<file path="src/rtl/ex_stage_fwd.sv">
// Execute stage with EX/MEM and MEM/WB operand forwarding, ALU, branch target and ready/valid output.
// Define EX_MUL_EN to add the iterative shift-add multiplier (funct 0x18); otherwise 0x18 decodes as ADD.
module ex_stage_fwd #(
    parameter int unsigned DATA_W = 32,
    parameter int unsigned REG_AW = 5
) (
    input  logic              clk,
    input  logic              rst,
    input  logic              in_valid,
    output logic              in_ready,
    input  logic              flush,
    input  logic [1:0]        wb_in,
    input  logic [2:0]        mem_in,
    input  logic [3:0]        ex_in,
    input  logic [DATA_W-1:0] npc,
    input  logic [DATA_W-1:0] rd1,
    input  logic [DATA_W-1:0] rd2,
    input  logic [DATA_W-1:0] imm,
    input  logic [REG_AW-1:0] rs,
    input  logic [REG_AW-1:0] rt,
    input  logic [REG_AW-1:0] rd,
    input  logic              exm_we,
    input  logic [REG_AW-1:0] exm_rd,
    input  logic [DATA_W-1:0] exm_data,
    input  logic              mwb_we,
    input  logic [REG_AW-1:0] mwb_rd,
    input  logic [DATA_W-1:0] mwb_data,
    input  logic              out_ready,
    output logic              out_valid,
    output logic [1:0]        wb_out,
    output logic              branch,
    output logic              memread,
    output logic              memwrite,
    output logic [DATA_W-1:0] br_target,
    output logic [DATA_W-1:0] alu_out,
    output logic [DATA_W-1:0] rd2_out,
    output logic              zero,
    output logic [REG_AW-1:0] dst_out
);

    logic [DATA_W-1:0] op_a;
    logic [DATA_W-1:0] fwd_b;
    logic [DATA_W-1:0] op_b;
    logic [DATA_W-1:0] alu_res;
    logic [DATA_W-1:0] mul_res;
    logic              is_mul;
    logic              idle;
    logic              capture;
    logic              mul_done;

    // Forwarding: the younger EX/MEM result wins over MEM/WB; register 0 is never forwarded.
    always_comb begin : fwd_mux
        op_a = rd1;
        if (exm_we && (exm_rd == rs) && (rs != '0))
            op_a = exm_data;
        else if (mwb_we && (mwb_rd == rs) && (rs != '0))
            op_a = mwb_data;
        fwd_b = rd2;
        if (exm_we && (exm_rd == rt) && (rt != '0))
            fwd_b = exm_data;
        else if (mwb_we && (mwb_rd == rt) && (rt != '0))
            fwd_b = mwb_data;
        op_b = ex_in[0] ? imm : fwd_b;
    end

    always_comb begin : alu
        alu_res = op_a + op_b;
        is_mul  = 1'b0;
        case (ex_in[3:2])
            2'b01: alu_res = op_a - op_b;
            2'b11: alu_res = op_a | op_b;
            2'b10: begin
                case (imm[5:0])
                    6'h22:   alu_res = op_a - op_b;
                    6'h24:   alu_res = op_a & op_b;
                    6'h25:   alu_res = op_a | op_b;
                    6'h2A:   alu_res = DATA_W'($signed(op_a) < $signed(op_b));
`ifdef EX_MUL_EN
                    6'h18:   is_mul  = 1'b1;
`endif
                    default: alu_res = op_a + op_b;
                endcase
            end
            default: alu_res = op_a + op_b;
        endcase
    end

    assign in_ready = idle && !(out_valid && !out_ready);
    assign capture  = in_valid && in_ready && !flush;

`ifdef EX_MUL_EN
    localparam int unsigned CNT_W = $clog2(DATA_W);

    typedef enum logic {IDLE, MUL} state_t;

    state_t            state;
    state_t            state_nx;
    logic [DATA_W-1:0] mcand;
    logic [DATA_W-1:0] mplier;
    logic [DATA_W-1:0] prod;
    logic [CNT_W-1:0]  cnt;

    always_ff @(posedge clk or negedge rst) begin : state_reg
        if (!rst) state <= IDLE;
        else      state <= state_nx;
    end

    always_comb begin : state_next
        state_nx = state;
        mul_done = 1'b0;
        case (state)
            IDLE: if (capture && is_mul) state_nx = MUL;
            MUL: begin
                if (cnt == CNT_W'(DATA_W - 1)) begin
                    state_nx = IDLE;
                    mul_done = !flush;
                end
            end
            default: state_nx = IDLE;
        endcase
        if (flush) state_nx = IDLE;
    end

    assign idle    = (state == IDLE);
    assign mul_res = mplier[0] ? prod + mcand : prod;

    // One shift-add step per cycle; only the low DATA_W product bits are kept.
    always_ff @(posedge clk or negedge rst) begin : mul_dp
        if (!rst) begin
            mcand  <= '0;
            mplier <= '0;
            prod   <= '0;
            cnt    <= '0;
        end else if (capture && is_mul) begin
            mcand  <= op_a;
            mplier <= op_b;
            prod   <= '0;
            cnt    <= '0;
        end else if (state == MUL) begin
            prod   <= mul_res;
            mcand  <= mcand << 1;
            mplier <= mplier >> 1;
            cnt    <= cnt + CNT_W'(1);
        end
    end
`else
    assign idle     = 1'b1;
    assign mul_done = 1'b0;
    assign mul_res  = '0;
`endif

    // Controls and side results load at capture; a multiply publishes its result on completion.
    always_ff @(posedge clk or negedge rst) begin : out_regs
        if (!rst) begin
            out_valid <= 1'b0;
            wb_out    <= '0;
            branch    <= 1'b0;
            memread   <= 1'b0;
            memwrite  <= 1'b0;
            br_target <= '0;
            alu_out   <= '0;
            rd2_out   <= '0;
            zero      <= 1'b0;
            dst_out   <= '0;
        end else if (flush) begin
            out_valid <= 1'b0;
        end else if (capture) begin
            wb_out    <= wb_in;
            branch    <= mem_in[2];
            memread   <= mem_in[1];
            memwrite  <= mem_in[0];
            br_target <= npc + (imm << 2);
            rd2_out   <= fwd_b;
            dst_out   <= ex_in[1] ? rd : rt;
            if (is_mul) begin
                out_valid <= 1'b0;
            end else begin
                alu_out   <= alu_res;
                zero      <= (alu_res == '0);
                out_valid <= 1'b1;
            end
        end else if (mul_done) begin
            alu_out   <= mul_res;
            zero      <= (mul_res == '0);
            out_valid <= 1'b1;
        end else if (out_ready) begin
            out_valid <= 1'b0;
        end
    end

endmodule

</file>
<file path="config.mk">
export PLATFORM = ihp-sg13g2
export DESIGN_NAME = ex_stage_fwd
export DESIGN_NICKNAME = d
export VERILOG_FILES = /design/src/rtl/ex_stage_fwd.sv
export SDC_FILE = /design/constraint.sdc
export NUM_CORES = 1
export LEC_CHECK = 0
export BUFFER_PORTS_ARGS = -buffer_cell sg13g2_buf_2
export CAP_MARGIN = 0
export CORE_MARGIN = 20
export CORE_UTILIZATION = 62
export DETAILED_ROUTE_END_ITERATION = 8
export MAX_ROUTING_LAYER = Metal4
export PLACE_DENSITY = 0.95
export SLEW_MARGIN = 20
export SYNTH_ARGS = -nofsm -noshare
export SYNTH_HDL_FRONTEND = slang
export SYNTH_SLANG_ARGS = --single-unit
export TNS_END_PERCENT = 30
</file>
<file path="constraint.sdc">
create_clock -name clk -period 5.5 [get_ports clk]
set_clock_uncertainty 0.2 [all_clocks]
set_input_delay 0.275 -clock clk [delete_from_list [all_inputs] [get_ports clk]]
set_output_delay 0.275 -clock clk [all_outputs]
set_load 0.02 [all_outputs]
</file>
<file path="ihp-sg13g2_excerpts/config.mk">
# Some lines of ihp-sg13g2/config.mk
# A value set with ?= is a default, which the design's own settings replace.
export DONT_USE_CELLS += \
sg13g2_lgcp_1 \
sg13g2_sighold \
sg13g2_slgcp_1 \
sg13g2_dfrbp_2
export MIN_ROUTING_LAYER    ?= Metal2
export MAX_ROUTING_LAYER    ?= Metal5
</file>
<file path="ihp-sg13g2_excerpts/tech.lef">
# Some lines of ihp-sg13g2/lef/sg13g2_tech.lef
LAYER Metal2
  TYPE ROUTING ;
  DIRECTION VERTICAL ;
  PITCH 0.48 ;
  WIDTH 0.20 ;
END Metal2
LAYER Metal3
  TYPE ROUTING ;
  DIRECTION HORIZONTAL ;
  PITCH 0.42 ;
  WIDTH 0.20 ;
END Metal3
LAYER Metal4
  TYPE ROUTING ;
  DIRECTION VERTICAL ;
  PITCH 0.48 ;
  WIDTH 0.20 ;
END Metal4
LAYER Metal5
  TYPE ROUTING ;
  DIRECTION HORIZONTAL ;
  PITCH 0.42 ;
  WIDTH 0.20 ;
END Metal5
# Some lines of ihp-sg13g2/lef/sg13g2_stdcell.lef
SITE CoreSite
  CLASS CORE ;
  SIZE 0.48 BY 3.78 ;
END CoreSite
</file>
<file path="ihp-sg13g2_excerpts/setRC.tcl">
# Some lines of ihp-sg13g2/setRC.tcl
# kohm/um and pF/um, for estimates until the routed wires are extracted.
set_layer_rc -layer Metal2 -resistance 2.53519E-03 -capacitance 1.69121E-04
set_layer_rc -layer Metal3 -resistance 1.54329E-03 -capacitance 1.82832E-04
set_layer_rc -layer Metal4 -resistance 6.31424E-04 -capacitance 1.66454E-04
set_layer_rc -layer Metal5 -resistance 6.84051E-04 -capacitance 8.57431E-05
set_wire_rc -signal -resistance 2.07259E-03 -capacitance 1.73072E-04
set_wire_rc -clock -resistance 2.48603E-03 -capacitance 1.44812E-04
</file>
<file path="ihp-sg13g2_excerpts/cells.lib">
/* An excerpt, not the whole library; the values are those that the flow read. Cells: for some kinds
   of gate, the type with the most instances after synthesis (run 1). Some cells of the worst setup
   path after layout (run 1) are included. Delay tables are given for some arcs of that path, cut to
   the rows and columns near its slews and loads. Where several tables fit an arc's edges, the
   slowest sets its delay; tables that set no delay on this path are left out. Further tables are
   examples, with their first few index points only. Everything else is left out. */
/* ihp-sg13g2/lib/sg13g2_stdcell_typ_1p20V_25C.lib */
library (sg13g2_stdcell_typ_1p20V_25C) {
  delay_model : table_lookup;
  capacitive_load_unit (1,pf);
  leakage_power_unit : "1pW";
  time_unit : "1ns";
  voltage_unit : "1V";
  input_threshold_pct_fall : 50;
  input_threshold_pct_rise : 50;
  nom_temperature : 25;
  nom_voltage : 1.2;
  output_threshold_pct_fall : 50;
  output_threshold_pct_rise : 50;
  slew_lower_threshold_pct_fall : 20;
  slew_lower_threshold_pct_rise : 20;
  slew_upper_threshold_pct_fall : 80;
  slew_upper_threshold_pct_rise : 80;
  operating_conditions (sg13g2_stdcell_typ_1p20V_25C) {
    process : 1;
    temperature : 25;
    voltage : 1.2;
  }
  power_lut_template (POWER_7x7ds1) {
    variable_1 : input_transition_time;
    variable_2 : total_output_net_capacitance;
  }
  lu_table_template (TIMING_DELAY_7x7ds1) {
    variable_1 : input_net_transition;
    variable_2 : total_output_net_capacitance;
  }
  cell (sg13g2_a21oi_1) {
    area : 9.072;
    cell_leakage_power : 114.477;
    pin (Y) {
      direction : "output";
      function : "!((A1*A2)+B1)";
      max_capacitance : 0.3;
    }
    pin (A1) {
      direction : "input";
      capacitance : 0.00301392;
      rise_capacitance : 0.00298592;
      fall_capacitance : 0.00304192;
    }
    pin (A2) {
      direction : "input";
      capacitance : 0.00304949;
      rise_capacitance : 0.00309582;
      fall_capacitance : 0.00300316;
    }
    pin (B1) {
      direction : "input";
      capacitance : 0.00287829;
      rise_capacitance : 0.0029488;
      fall_capacitance : 0.00280779;
    }
  }
  cell (sg13g2_buf_1) {
    area : 7.2576;
    cell_leakage_power : 110.317;
    pin (X) {
      direction : "output";
      function : "A";
      max_capacitance : 0.3;
    }
    pin (A) {
      direction : "input";
      capacitance : 0.00226339;
      rise_capacitance : 0.00229273;
      fall_capacitance : 0.00223405;
    }
  }
  cell (sg13g2_buf_2) {
    area : 9.072;
    pin (X) {
      direction : "output";
      function : "A";
      max_capacitance : 0.6;
      timing () {
        related_pin : "A";
        timing_sense : positive_unate;
        timing_type : combinational;
        cell_fall (TIMING_DELAY_7x7ds1) {
          index_1 ("0.0186, 0.0966");
          index_2 ("0.001, 0.0468");
          values ( \
            "0.0610477, 0.122568", \
            "0.0973287, 0.160149" \
          );
        }
      }
    }
    pin (A) {
      direction : "input";
      capacitance : 0.00261926;
      rise_capacitance : 0.002663;
      fall_capacitance : 0.00257552;
    }
  }
  cell (sg13g2_mux2_1) {
    area : 18.144;
    pin (X) {
      direction : "output";
      function : "(!S*A0)+(S*A1)";
      max_capacitance : 0.3;
      timing () {
        related_pin : "S";
        timing_sense : positive_unate;
        timing_type : combinational;
        when : "(!A0 * A1)";
        cell_fall (TIMING_DELAY_7x7ds1) {
          index_1 ("0.0966, 0.174");
          index_2 ("0.001, 0.0234");
          values ( \
            "0.13872, 0.20482", \
            "0.160688, 0.228133" \
          );
        }
      }
    }
    pin (A0) {
      direction : "input";
      capacitance : 0.00278055;
      rise_capacitance : 0.00282301;
      fall_capacitance : 0.00273808;
    }
    pin (A1) {
      direction : "input";
      capacitance : 0.00288461;
      rise_capacitance : 0.0029269;
      fall_capacitance : 0.00284232;
    }
    pin (S) {
      direction : "input";
      capacitance : 0.00505031;
      rise_capacitance : 0.00509659;
      fall_capacitance : 0.00500403;
    }
  }
  cell (sg13g2_nand2_1) {
    area : 7.2576;
    cell_leakage_power : 81.2456;
    pin (Y) {
      direction : "output";
      function : "!(A*B)";
      max_capacitance : 0.3;
    }
    pin (A) {
      direction : "input";
      capacitance : 0.00288593;
      rise_capacitance : 0.00292764;
      fall_capacitance : 0.00284422;
    }
    pin (B) {
      direction : "input";
      capacitance : 0.00297812;
      rise_capacitance : 0.00309603;
      fall_capacitance : 0.0028602;
    }
  }
  cell (sg13g2_nand4_1) {
    area : 10.8864;
    pin (Y) {
      direction : "output";
      function : "!(A*B*C*D)";
      max_capacitance : 0.3;
      timing () {
        related_pin : "C";
        timing_sense : negative_unate;
        timing_type : combinational;
        cell_fall (TIMING_DELAY_7x7ds1) {
          index_1 ("0.0966, 0.174");
          index_2 ("0.001, 0.0234");
          values ( \
            "0.10484, 0.287102", \
            "0.122763, 0.31317" \
          );
        }
      }
    }
    pin (A) {
      direction : "input";
      capacitance : 0.00287103;
      rise_capacitance : 0.00290247;
      fall_capacitance : 0.00283958;
    }
    pin (B) {
      direction : "input";
      capacitance : 0.00301034;
      rise_capacitance : 0.00310698;
      fall_capacitance : 0.00291369;
    }
    pin (C) {
      direction : "input";
      capacitance : 0.00302907;
      rise_capacitance : 0.00313842;
      fall_capacitance : 0.00291972;
    }
    pin (D) {
      direction : "input";
      capacitance : 0.00299934;
      rise_capacitance : 0.00312127;
      fall_capacitance : 0.00287742;
    }
  }
  cell (sg13g2_nor2_1) {
    area : 7.2576;
    cell_leakage_power : 82.9235;
    pin (Y) {
      direction : "output";
      function : "!(A+B)";
      max_capacitance : 0.3;
    }
    pin (A) {
      direction : "input";
      capacitance : 0.00304068;
      rise_capacitance : 0.00301218;
      fall_capacitance : 0.00306918;
    }
    pin (B) {
      direction : "input";
      capacitance : 0.00291906;
      rise_capacitance : 0.00299277;
      fall_capacitance : 0.00284534;
    }
  }
  cell (sg13g2_nor4_1) {
    area : 10.8864;
    pin (Y) {
      direction : "output";
      function : "!(A+B+C+D)";
      max_capacitance : 0.3;
      timing () {
        related_pin : "A";
        timing_sense : negative_unate;
        timing_type : combinational;
        cell_rise (TIMING_DELAY_7x7ds1) {
          index_1 ("0.0186, 0.0966");
          index_2 ("0.0234, 0.039");
          values ( \
            "0.382602, 0.56597", \
            "0.408673, 0.592505" \
          );
        }
      }
    }
    pin (A) {
      direction : "input";
      capacitance : 0.00298675;
      rise_capacitance : 0.0029524;
      fall_capacitance : 0.00302109;
    }
    pin (B) {
      direction : "input";
      capacitance : 0.003003;
      rise_capacitance : 0.00299387;
      fall_capacitance : 0.00301212;
    }
    pin (C) {
      direction : "input";
      capacitance : 0.00297233;
      rise_capacitance : 0.00298617;
      fall_capacitance : 0.00295848;
    }
    pin (D) {
      direction : "input";
      capacitance : 0.00283259;
      rise_capacitance : 0.00292446;
      fall_capacitance : 0.00274073;
    }
  }
  cell (sg13g2_o21ai_1) {
    area : 9.072;
    cell_leakage_power : 126.64;
    pin (Y) {
      direction : "output";
      function : "!((A1+A2)*B1)";
      max_capacitance : 0.3;
      internal_power () {
        related_pin : "B1";
        rise_power (POWER_7x7ds1) {
          index_1 ("0.0186, 0.0966, 0.174");
          index_2 ("0.001, 0.0234");
          values ( \
            "0.00172614, 0.00224959", \
            "0.00156982, 0.00200902", \
            "0.00172095, 0.00186158" \
          );
        }
      }
    }
    pin (A1) {
      direction : "input";
      capacitance : 0.00337155;
      rise_capacitance : 0.00346418;
      fall_capacitance : 0.00327892;
    }
    pin (A2) {
      direction : "input";
      capacitance : 0.0033406;
      rise_capacitance : 0.00352754;
      fall_capacitance : 0.00315366;
    }
    pin (B1) {
      direction : "input";
      capacitance : 0.00320963;
      rise_capacitance : 0.00329962;
      fall_capacitance : 0.00311964;
    }
  }
  cell (sg13g2_xnor2_1) {
    area : 14.5152;
    pin (Y) {
      direction : "output";
      function : "!(A^B)";
      max_capacitance : 0.3;
      timing () {
        related_pin : "A";
        timing_sense : non_unate;
        timing_type : combinational;
        cell_fall (TIMING_DELAY_7x7ds1) {
          index_1 ("0.174, 0.3294");
          index_2 ("0.001, 0.0234");
          values ( \
            "0.0959418, 0.212407", \
            "0.121883, 0.265173" \
          );
        }
      }
    }
    pin (A) {
      direction : "input";
      capacitance : 0.00562179;
      rise_capacitance : 0.00565498;
      fall_capacitance : 0.0055886;
    }
    pin (B) {
      direction : "input";
      capacitance : 0.00508831;
      rise_capacitance : 0.00510961;
      fall_capacitance : 0.00506701;
    }
  }
}
</file>
---- Cells and area after synthesis (run 1), for the excerpt's cell types ----
cells by type
  cell type                      number  area (um^2)
  o21ai_1                        212     1923.3
  nand2_1                        194     1408.0
  buf_1                          169     1226.5
  nor2_1                         164     1190.2
  a21oi_1                        121     1097.7
  mux2_1                         104     1887.0
  xnor2_1                        91      1320.9
  buf_2                          46      417.3
  nor4_1                         32      348.4
  nand4_1                        22      239.5
  types not in the excerpt (28)  722     12216.8
  all cells                      1877    23275.6

---- Slew, load and delay along the final worst setup path (run 1) ----
With extracted wires. A load is pins plus wire; the timer also models wire resistance, so a delay can differ from the table's value at that load.
launch
  kind .................................... in2reg
  arrival at the input port ............... 0.2750 ns
arc by arc
  cell type  arc       edge in and out  wire delay to the input (ns)  input transition (ns)  fanout  output load (pF)  arc delay (ns)  arrival at the output (ns)
  buf_2      A to X    fall to fall     0.0002                        0.0003                 3       0.0290            0.0897          0.3649
  xor2_1     B to X    fall to fall     0.0005                        0.0557                 1       0.0075            0.1137          0.4790
  nor4_1     A to Y    fall to rise     0.0001                        0.0686                 8       0.0362            0.5499          1.0291
  nand2_2    A to Y    rise to fall     0.0007                        0.6384                 8       0.0607            0.3924          1.4221
  buf_1      A to X    fall to fall     0.0012                        0.3040                 8       0.0482            0.2446          1.6679
  mux2_1     S to X    fall to fall     0.0006                        0.1554                 1       0.0048            0.1669          1.8354
  a21oi_1    A2 to Y   fall to rise     0.0000                        0.0394                 8       0.0389            0.2844          2.1199
  nand3_1    C to Y    rise to fall     0.0008                        0.3380                 4       0.0179            0.2548          2.3755
  nand3_1    B to Y    fall to rise     0.0002                        0.1942                 1       0.0058            0.0972          2.4728
  a22oi_1    B2 to Y   rise to fall     0.0001                        0.0716                 1       0.0034            0.0628          2.5358
  nand3b_1   A_N to Y  fall to fall     0.0000                        0.0587                 5       0.0245            0.2369          2.7727
  nand4_1    D to Y    fall to rise     0.0004                        0.2210                 2       0.0088            0.1312          2.9042
  nand4_1    B to Y    rise to fall     0.0001                        0.0945                 6       0.0337            0.3615          3.2658
  a221oi_1   A1 to Y   fall to rise     0.0005                        0.3883                 2       0.0122            0.3024          3.5688
  xnor2_1    A to Y    rise to fall     0.0001                        0.2216                 1       0.0070            0.1372          3.7061
  a221oi_1   A2 to Y   fall to rise     0.0001                        0.0782                 2       0.0118            0.2382          3.9444
  nand4_1    A to Y    rise to fall     0.0001                        0.2105                 1       0.0059            0.1534          4.0979
  nor4_2     D to Y    fall to rise     0.0000                        0.1291                 1       0.0049            0.1182          4.2161
  nand4_1    C to Y    rise to fall     0.0001                        0.1144                 1       0.0095            0.1787          4.3949
  or4_1      C to X    fall to fall     0.0001                        0.1825                 1       0.0048            0.2299          4.6249
  o21ai_1    A2 to Y   fall to rise     0.0000                        0.0482                 1       0.0038            0.0900          4.7149
end of the path
  arrival time ............................ 4.7149 ns
  data required time ...................... 5.4697 ns
  slack ................................... 0.7548 ns

==> results_dict.tcl, run 1 <==
set metrics [dict create \
    grt_pass1_vias 14286 \
    crit_required_ns 5.47 \
    drv_fanout 1 \
    final-hold-violation-count 0 \
    wl_mm 68.4 \
    root_buffer "buf_8" \
    syn_nets 2110 \
    whs_ns 0.0125 \
    yosysTopAreaCellShare 0.227 \
    critPathSlowestCell "nor4_1" \
    cpPeakStageDelay_ns 0.55 \
    tightest_slew_ns 0.638 \
    tns_ns 0 \
    slew_viol_final 0 \
    regArea_um2 5290 \
    clock_latency_ns 0.30 \
    p_per_area_nw_per_um2 118 \
    finalCritPeriodShare 0.863 \
    avgSynthCellArea_um2 12.4 \
    fillers 1715 \
    ys_ff_latch 108 \
    irDropWorstVdd_mv 2.52 \
    synth_area_um2 23300 \
    hp-class "input port to register" \
    synth-seq-area-share 0.227 \
    die_y_um 234 \
    worstPathMaxFanout 8 \
    first_pass_iters 5 \
    track_usage 0.223 \
    cts_max_level 4 \
    tap_cells 0 \
    path_class "input port to register" \
    clkPwrFrac 0.222 \
    intPower_mw 2.13 \
    route.antenna.remaining_nets 0 \
    crit_buf_inv 2 \
    dr.first_iter.drc_count 1659 \
    numPortBuffers 341 \
    vias 15220 \
    metal4_length_mm 9.24 \
    grt_setup_unrepaired "no" \
    finalSetupViolations 0 \
    post-route-min-period_ns 4.75 \
    post-cts-setup-buffers 0 \
    arrival_ns 4.71 \
    coreArea_um2 36600 \
    rows 50 \
    slew_headroom 0.745 \
    wire_per_inst_um 32.0 \
    placed_area_um2 25100 \
    ys_warn_count 1 \
    via_per_inst 7.13 \
    areaGrowthSynthToFinish_pct 12.1 \
    cts_tree "built" \
    ys_top_cells_by_area "dfrbpq_1 (23%), o21ai_1 (8.3%), mux2_1 (8.1%)" \
    grt_max_degree 17 \
    drv_cap 0 \
    worst_slack_ns 0.755 \
    power_switching_mw 0.939 \
    post_cts_resize_count 0 \
    mostFrequentLayoutCell "buf_2" \
    fin_util 0.714 \
    crit_path_cell_trace "buf_2, xor2_1, nor4_1, nand2_2, buf_1, mux2_1, a21oi_1, nand3_1, nand3_1, a22oi_1, nand3b_1, nand4_1, nand4_1, a221oi_1, xnor2_1, a221oi_1, nand4_1, nor4_2, nand4_1, or4_1, o21ai_1" \
    die_w_um 234 \
    p_comb_frac 0.347 \
    total_leakage_power_nw 840 \
    status "finished with violations" \
    multi_input_area_um2 15400 \
    p_seq_frac 0.431 \
    clk_path_buf_depth 2 \
    initial_core_util 0.637 \
    post-route-drc-count 0 \
    ys.flop_type "dfrbpq_1" \
    swShare 0.306 \
    diodes 0 \
    wl_metal3_mm 30.0 \
    pre_cts_slack_ns 0.619 \
    violations "fanout limit" \
    grt_pass1_wl_mm 102 \
    yosysTopAreaCell "dfrbpq_1" \
    synth_cells 1877 \
    place.gp.congestion 0.822 \
    crit_top_cell "nand4_1" \
    max_freq_mhz 211 \
    final_nets 2367 \
    end_kind "register" \
    dp_hpwl_mm 57.1 \
    netlist-cell-type-count 38 \
    die_area_um2 54600 \
    io_pins 342 \
    mostFrequentLayoutCells "buf_2 (341), o21ai_1 (212), nand2_1 (194), nor2_1 (164), buf_1 (130)" \
    clock_sinks 108 \
    clkTransAtPathRegs_ns 0.03 \
    final_cell_area_um2 26100 \
    overflow 0 \
    cp-start-kind "input port" \
    cts_made_buffers 17 \
    antenna_found_initial 0 \
    drive_gt1_frac 0.182 \
    wirelength_metal2_mm 29.2 \
    path_delay_family "simple AND/OR/NAND/NOR gates" \
]
logic make-up after synthesis:
group | count (synthesis) | share of synthesized area
simple gates | 727 | 0.276
flops | 108 | 0.227
xor+xnor | 134 | 0.0836
compound gates | 497 | 0.222
buf+inv | 307 | 0.110
mux | 104 | 0.0811
metal layers:
metal   up-vias  share of wire  track usage
Metal5        -              0            -
Metal4        0           0.14       0.0347
Metal3     1226           0.44        0.247
Metal2     6951           0.43        0.379
Metal1     7043              -            -
cell usage after synthesis (7+ instances only):
| cell type | instances |
|---|---|
| nor2_1 | 164 |
| and3_1 | 14 |
| xor2_1 | 43 |
| inv_1 | 58 |
| buf_4 | 24 |
| nor3_2 | 9 |
| a21oi_2 | 7 |
| a221oi_1 | 65 |
| nand2_1 | 194 |
| nand2b_1 | 28 |
| buf_8 | 9 |
| nor4_1 | 32 |
| or2_1 | 27 |
| buf_2 | 46 |
| a21o_1 | 57 |
| or3_1 | 18 |
| nand4_1 | 22 |
| a21oi_1 | 121 |
| xnor2_1 | 91 |
| and2_1 | 71 |
| dfrbpq_1 | 108 |
| a22oi_1 | 35 |
| buf_1 | 169 |
| o21ai_1 | 212 |
| nand3b_1 | 8 |
| nor2b_1 | 19 |
| nor3_1 | 45 |
| nand3_1 | 50 |
| mux2_1 | 104 |
timing repair:
item / 4_1_cts / 5_1_grt
endpoints found under the setup margin: 0 / 0
hold endpoints to repair: 15 / 0
hold buffers: 16 / 0
cell type report:
class,count,share of cell area
timing repair buffer,487,0.165
inverter,58,0.0121
multi-input combinational,1462,0.591
clock buffer,17,0.0287
sequential,108,0.203
clock inverter,4,0.000834
flip-flops by register name, indices dropped and copies added, names as in the netlist:
register	flops
alu_out	32
br_target	32
rd2_out	32
dst_out	5
wb_out	2
branch	1
memread	1
memwrite	1
out_valid	1
zero	1
path summary, 6_finish.rpt:
kind | from | to | slack (ns) | cells past startpoint
worst max-delay path | rs[4] | zero$_DFFE_PN0P_ | 0.75 | 21
max in group asynchronous | rst | br_target[30]$_DFFE_PN0P_ | 3.81 | 6
worst min-delay path | rd[4] | dst_out[4]$_DFFE_PN0P_ | 0.01 | 3
worst max register to register | out_valid$_DFFE_PN0P_ | zero$_DFFE_PN0P_ | 3.07 | 12
worst min register to register | br_target[16]$_DFFE_PN0P_ | br_target[16]$_DFFE_PN0P_ | 0.08 | 2
min in group asynchronous | rst | alu_out[3]$_DFFE_PN0P_ | 0.34 | 2
through the flow:
stage / total power [mW] / std cells
finish: 3.07 / 2136
global route: 3.21 / 2136
CTS: 3.06 / 2136
detailed placement: 2.37 / 2099
global placement: 2.33 / 2099
floorplan: 2.02 / 1877
power groups by stage:
stage / logic, mW / registers [mW] / clock network [mW]
after CTS: 1.05 / 1.33 / 0.689
after global routing: 1.15 / 1.34 / 0.720
after detailed placement: 1.03 / 1.33 / 0
after floorplan: 0.608 / 1.42 / 0
after global placement: 0.999 / 1.33 / 0
final: 1.07 / 1.33 / 0.681
worst register-to-register path, delay by kind of cell (launching register included):
kind	cells	stage delay [ns]
AO/OA/AOI/OAI	3	0.29
flip-flops	1	0.18
AND/OR/NAND/NOR	9	1.61
Note: power is estimated with default switching activity, not from simulation.
==> run 2, diff against run 1 <==
GPL_TIMING_DRIVEN = 0   (was not set)
SLEW_MARGIN = 40   (was 20)
==> run 2 against run 1 <==
The run still ends with fanout limit unresolved; first-iteration DRC count up 19%; sequential share of layout area down 1.1 points; utilization is 4.2 points higher; worst hold slack better by 0.0065 ns; sequential cell count unchanged; routed wire length is 14% higher; clock power rose by 2%; via count grew 7.6%.
==> results_dict.tcl, run 2 (synthesized netlist as in run 1, its figures left out) <==
set metrics [dict create \
    status "finished with violations" \
    violations "fanout limit" \
    post_cts_resize_count 0 \
    track_usage 0.253 \
    vias 16378 \
    fin_util 0.756 \
    tns_ns 0 \
    via_per_inst 7.11 \
    clk_path_buf_depth 2 \
    wl_mm 78.1 \
    root_buffer "buf_8" \
    end_kind "register" \
    cts_max_level 4 \
    io_pins 342 \
    final_nets 2535 \
    antenna_found_initial 0 \
    first_pass_iters 5 \
    tap_cells 0 \
    hp-class "input port to register" \
    areaGrowthSynthToFinish_pct 18.7 \
    largestRegisters "alu_out (32), br_target (32), rd2_out (32)" \
    numPortBuffers 288 \
    crit_top_cell "buf_1" \
    die_y_um 234 \
    total_leakage_power_nw 758 \
    mostFrequentLayoutCells "buf_2 (334), buf_1 (275), o21ai_1 (212), nand2_1 (194), nor2_1 (164)" \
    drv_cap 0 \
    post-route-min-period_ns 4.94 \
    max_freq_mhz 202 \
    cts_made_buffers 17 \
    worstPathMaxFanout 8 \
    cp-start-kind "input port" \
    grt_pass1_vias 15051 \
    cpPeakStageDelay_ns 0.36 \
    wire_per_inst_um 33.9 \
    diodes 0 \
    coreArea_um2 36600 \
    mostFrequentLayoutCell "buf_2" \
    path_class "input port to register" \
    die_w_um 234 \
    drive_gt1_frac 0.180 \
    clock_sinks 108 \
    final-hold-violation-count 0 \
    route.antenna.remaining_nets 0 \
    finalSetupViolations 0 \
    overflow 0 \
    tightest_slew_ns 0.441 \
    slew_viol_final 0 \
    post-route-drc-count 0 \
    drv_fanout 1 \
    rows 50 \
    crit_required_ns 5.47 \
    dp_hpwl_mm 65.6 \
    critPathSlowestCell "nand4_1" \
    cts_tree "built" \
    p_per_area_nw_per_um2 114 \
    initial_core_util 0.637 \
    grt_setup_unrepaired "no" \
    grt_pass1_wl_mm 113 \
    finalCritPeriodShare 0.898 \
    arrival_ns 4.91 \
    clkTransAtPathRegs_ns 0.03 \
    grt_max_degree 17 \
    reg2reg_setup_slack_ns 2.90 \
    place.gp.congestion 0.817 \
    irDropWorstVdd_mv 6.02 \
    die_area_um2 54600 \
    slew_headroom 0.824 \
    clock_latency_ns 0.30 \
    dr.first_iter.drc_count 1976 \
]
run 2: cell count changes in the layout (fill, tap and decap cells not counted):
| cell | before | now |
|---|---|---|
| buf_1 | 130 | 275 |
| buf_16 | 16 | 17 |
| buf_2 | 341 | 334 |
| buf_4 | 0 | 24 |
| buf_8 | 1 | 10 |
| dlygate4sd3_1 | 16 | 12 |
run 2: layout make-up:
| cell class | instances | area, um^2 |
|---|---|---|
| multi-input combinational | 1462 | 15400 |
| fill | 1660 | 8930 |
| timing repair buffer | 406 | 3580 |
| inverter | 58 | 316 |
| buffer | 249 | 2250 |
| clock inverter | 4 | 21.8 |
| clock buffer | 17 | 749 |
| sequential | 108 | 5290 |
run 2: report_power, final:
| part | switching [mW] | internal, mW |
|---|---|---|
| Sequential | 0.0550 | 1.27 |
| Combinational | 0.675 | 0.464 |
| Clock | 0.254 | 0.439 |
| Total | 0.984 | 2.17 |
run 2: final timing paths:
kind	start	endpoint	cells past startpoint
min in group asynchronous	rst	out_valid$_DFFE_PN0P_	2
max reg2reg	out_valid$_DFFE_PN0P_	zero$_DFFE_PN0P_	14
min reg2reg	br_target[17]$_DFFE_PN0P_	br_target[17]$_DFFE_PN0P_	2
max in group asynchronous	rst	alu_out[0]$_DFFE_PN0P_	5
min	npc[2]	br_target[2]$_DFFE_PN0P_	3
max	rt[0]	zero$_DFFE_PN0P_	29
run 2: worst max-delay path: cells and delay by family:
kind,cells,cell delay [ns]
AO/OA/AOI/OAI,8,1.40
AND/OR/NAND/NOR,6,0.97
multiplexers,2,0.41
buffers and inverters,13,1.84
run 2: timing repair:
item                                    CTS  global route
endpoints found under the setup margin    0             0
setup buffers                             0             0
hold buffers                             12             0
endpoints found under the hold margin    10             0
run 2: metal layers:
metal   vias up  wire, um  global-route usage
Metal2     7443     31000               0.417
Metal5        -         0                   -
Metal4        0     12400              0.0479
Metal3     1561     34600               0.285
Metal1     7374         -                   -
run 2: per-stage QoR:
| stage | cells | worst slack, ns | hold slack (ns) | total power [mW] | cell area, um^2 |
|---|---|---|---|---|---|
| 2_1_floorplan | 1877 | 1.90 | 0.122 | 2.02 | 23300 |
| 3_3_place_gp | 2165 | 1.06 | 0.0704 | 2.37 | 25900 |
| 3_5_place_dp | 2271 | 0.421 | 0.0757 | 2.43 | 26700 |
| 4_1_cts | 2304 | 0.746 | 0.000967 | 3.13 | 27600 |
| 5_1_grt | 2304 | 0.388 | 0.0100 | 3.27 | 27600 |
| 6_report | 2304 | 0.559 | 0.0190 | 3.16 | 27600 |
==> run 3, diff against run 2 <==
RECOVER_POWER = 50   (was not set)
==> run 3 against run 2 <==
Final cell count stayed put; sequential share of layout area is 0.13 points higher; worst hold slack worse by 0.0034 ns; routed wire length is 0.18% lower; clock power hardly changed; critical path depth stayed put; sequential cell count stayed put; combinational power hardly changed; via count hardly changed; global-route usage stayed put; critical path type unchanged; highest routed layer unchanged; the flow still finishes with violations (fanout limit).
==> results_dict.tcl, run 3 (synthesized netlist as in run 1, its figures left out) <==
set metrics [dict create \
    worstPathMaxFanout 8 \
    dr.first_iter.drc_count 2040 \
    root_buffer "buf_8" \
    initial_core_util 0.637 \
    hp-class "input port to register" \
    crit_path_end "zero$_DFFE_PN0P_" \
    route.antenna.remaining_nets 0 \
    diodes 0 \
    cts_made_buffers 17 \
    grt_pass1_vias 15051 \
    post-route-min-period_ns 4.96 \
    cpPeakStageDelay_ns 0.34 \
    final_nets 2535 \
    end_kind "register" \
    die_y_um 234 \
    layout.cells.non_filler 2304 \
    clk_path_buf_depth 2 \
    tightest_slew_ns 0.429 \
    drive_gt1_frac 0.136 \
    coreArea_um2 36600 \
    largestRegisters "alu_out (32), br_target (32), rd2_out (32)" \
    dp_hpwl_mm 65.6 \
    wl_mm 77.9 \
    clock_sinks 108 \
    via_per_inst 7.10 \
    drv_fanout 1 \
    cts_max_level 4 \
    place.gp.congestion 0.817 \
    max_freq_mhz 202 \
    mostFrequentLayoutCell "buf_1" \
    track_usage 0.253 \
    tns_ns 0 \
    metal4_length_mm 11.9 \
    finalCritPeriodShare 0.901 \
    antenna_found_initial 0 \
    mostFrequentLayoutCells "buf_1 (377), buf_2 (232), o21ai_1 (212), nand2_1 (194), nor2_1 (164)" \
    cp-startpoint "rt[0]" \
    die_area_um2 54600 \
    io_pins 342 \
    wirelength_metal2_mm 31.5 \
    crit_top_cell "buf_1" \
    final-hold-violation-count 0 \
    numPortBuffers 288 \
    rows 50 \
    r2r-end "zero$_DFFE_PN0P_" \
    areaGrowthSynthToFinish_pct 17.9 \
    wl_metal3_mm 34.5 \
    drv_cap 0 \
    clkTransAtPathRegs_ns 0.03 \
    violations "fanout limit" \
    grt_max_degree 17 \
    vias 16365 \
    slew_headroom 0.829 \
    reg2reg_depth 14 \
    critPathSlowestCell "a221oi_1" \
    place_inst 2271 \
    clock_latency_ns 0.30 \
    overflow 0 \
    fillers 1711 \
    die_w_um 234 \
    cp-start-kind "input port" \
    post-route-drc-count 0 \
    path_class "input port to register" \
    irDropWorstVdd_mv 6.07 \
    crit_required_ns 5.47 \
    slew_viol_final 0 \
    p_per_area_nw_per_um2 114 \
    first_pass_iters 5 \
    wire_per_inst_um 33.8 \
    r2r_start "out_valid$_DFFE_PN0P_" \
    cts_tree "built" \
    total_leakage_power_nw 756 \
    arrival_ns 4.93 \
    status "finished with violations" \
    grt_pass1_wl_mm 113 \
    tap_cells 0 \
    grt_setup_unrepaired "no" \
    reg2reg_setup_slack_ns 2.85 \
    finalSetupViolations 0 \
]
run 3: changes by cell type in the layout (fill, tap and decap cells not counted):
cell   change
buf_1    +102
buf_2    -102
run 3: worst max-delay path: cells and delay by family:
kind,cells,cell delay (ns)
buffers and inverters,13,1.86
AO/OA/AOI/OAI,8,1.42
AND/OR/NAND/NOR,6,0.95
multiplexers,2,0.42
run 3: cell type report:
type                            instances  area (um^2)  area share
Multi-Input combinational cell       1462        15400       0.562
Sequential cell                       108         5290       0.193
Timing Repair Buffer                  406         3390       0.124
Buffer                                249         2250      0.0820
Clock buffer                           17          749      0.0273
Inverter                               58          316      0.0115
Clock inverter                          4         21.8    0.000793
run 3: worst min path at each step:
stage / startpoint / end / slack, ns / cells after the start
CTS: rd[2] / dst_out[2]$_DFFE_PN0P_ / 0.001 / 3
finish: npc[2] / br_target[2]$_DFFE_PN0P_ / 0.02 / 3
global route: npc[2] / br_target[2]$_DFFE_PN0P_ / 0.01 / 3
global placement: dst_out[0]$_DFFE_PN0P_ / dst_out[0]$_DFFE_PN0P_ / 0.07 / 2
floorplan: zero$_DFFE_PN0P_ / zero$_DFFE_PN0P_ / 0.12 / 2
detailed placement: br_target[8]$_DFFE_PN0P_ / br_target[8]$_DFFE_PN0P_ / 0.08 / 2
run 3: what timing repair did:
action,in CTS,in global routing
setup buffers,0,0
hold buffers,12,0
gates resized for setup,0,0
endpoints found under the hold margin,10,0
run 3: layer usage:
layer / vias up / GRT usage / part of all wire
Metal4: 0 / 0.0479 / 0.15
Metal5: - / - / 0
Metal1: 7371 / - / -
Metal2: 7479 / 0.417 / 0.40
Metal3: 1515 / 0.285 / 0.44
run 3: metrics by stage:
step                      worst slack [ns]  cell area, um^2  power [mW]   util  hold slack (ns)
after floorplan                       1.90            23300        2.02      -            0.122
after global placement                1.06            25900        2.37  0.708           0.0704
after detailed placement             0.421            26700        2.43  0.729           0.0757
after CTS                            0.746            27600        3.13  0.756         0.000967
after global routing                 0.388            27400        3.24  0.751           0.0100
final                                0.544            27400        3.12  0.751           0.0155
run 3: where the power goes:
group	switching, mW	internal [mW]
Clock	0.255	0.439
Combinational	0.674	0.434
Sequential	0.0525	1.27
Total	0.982	2.14
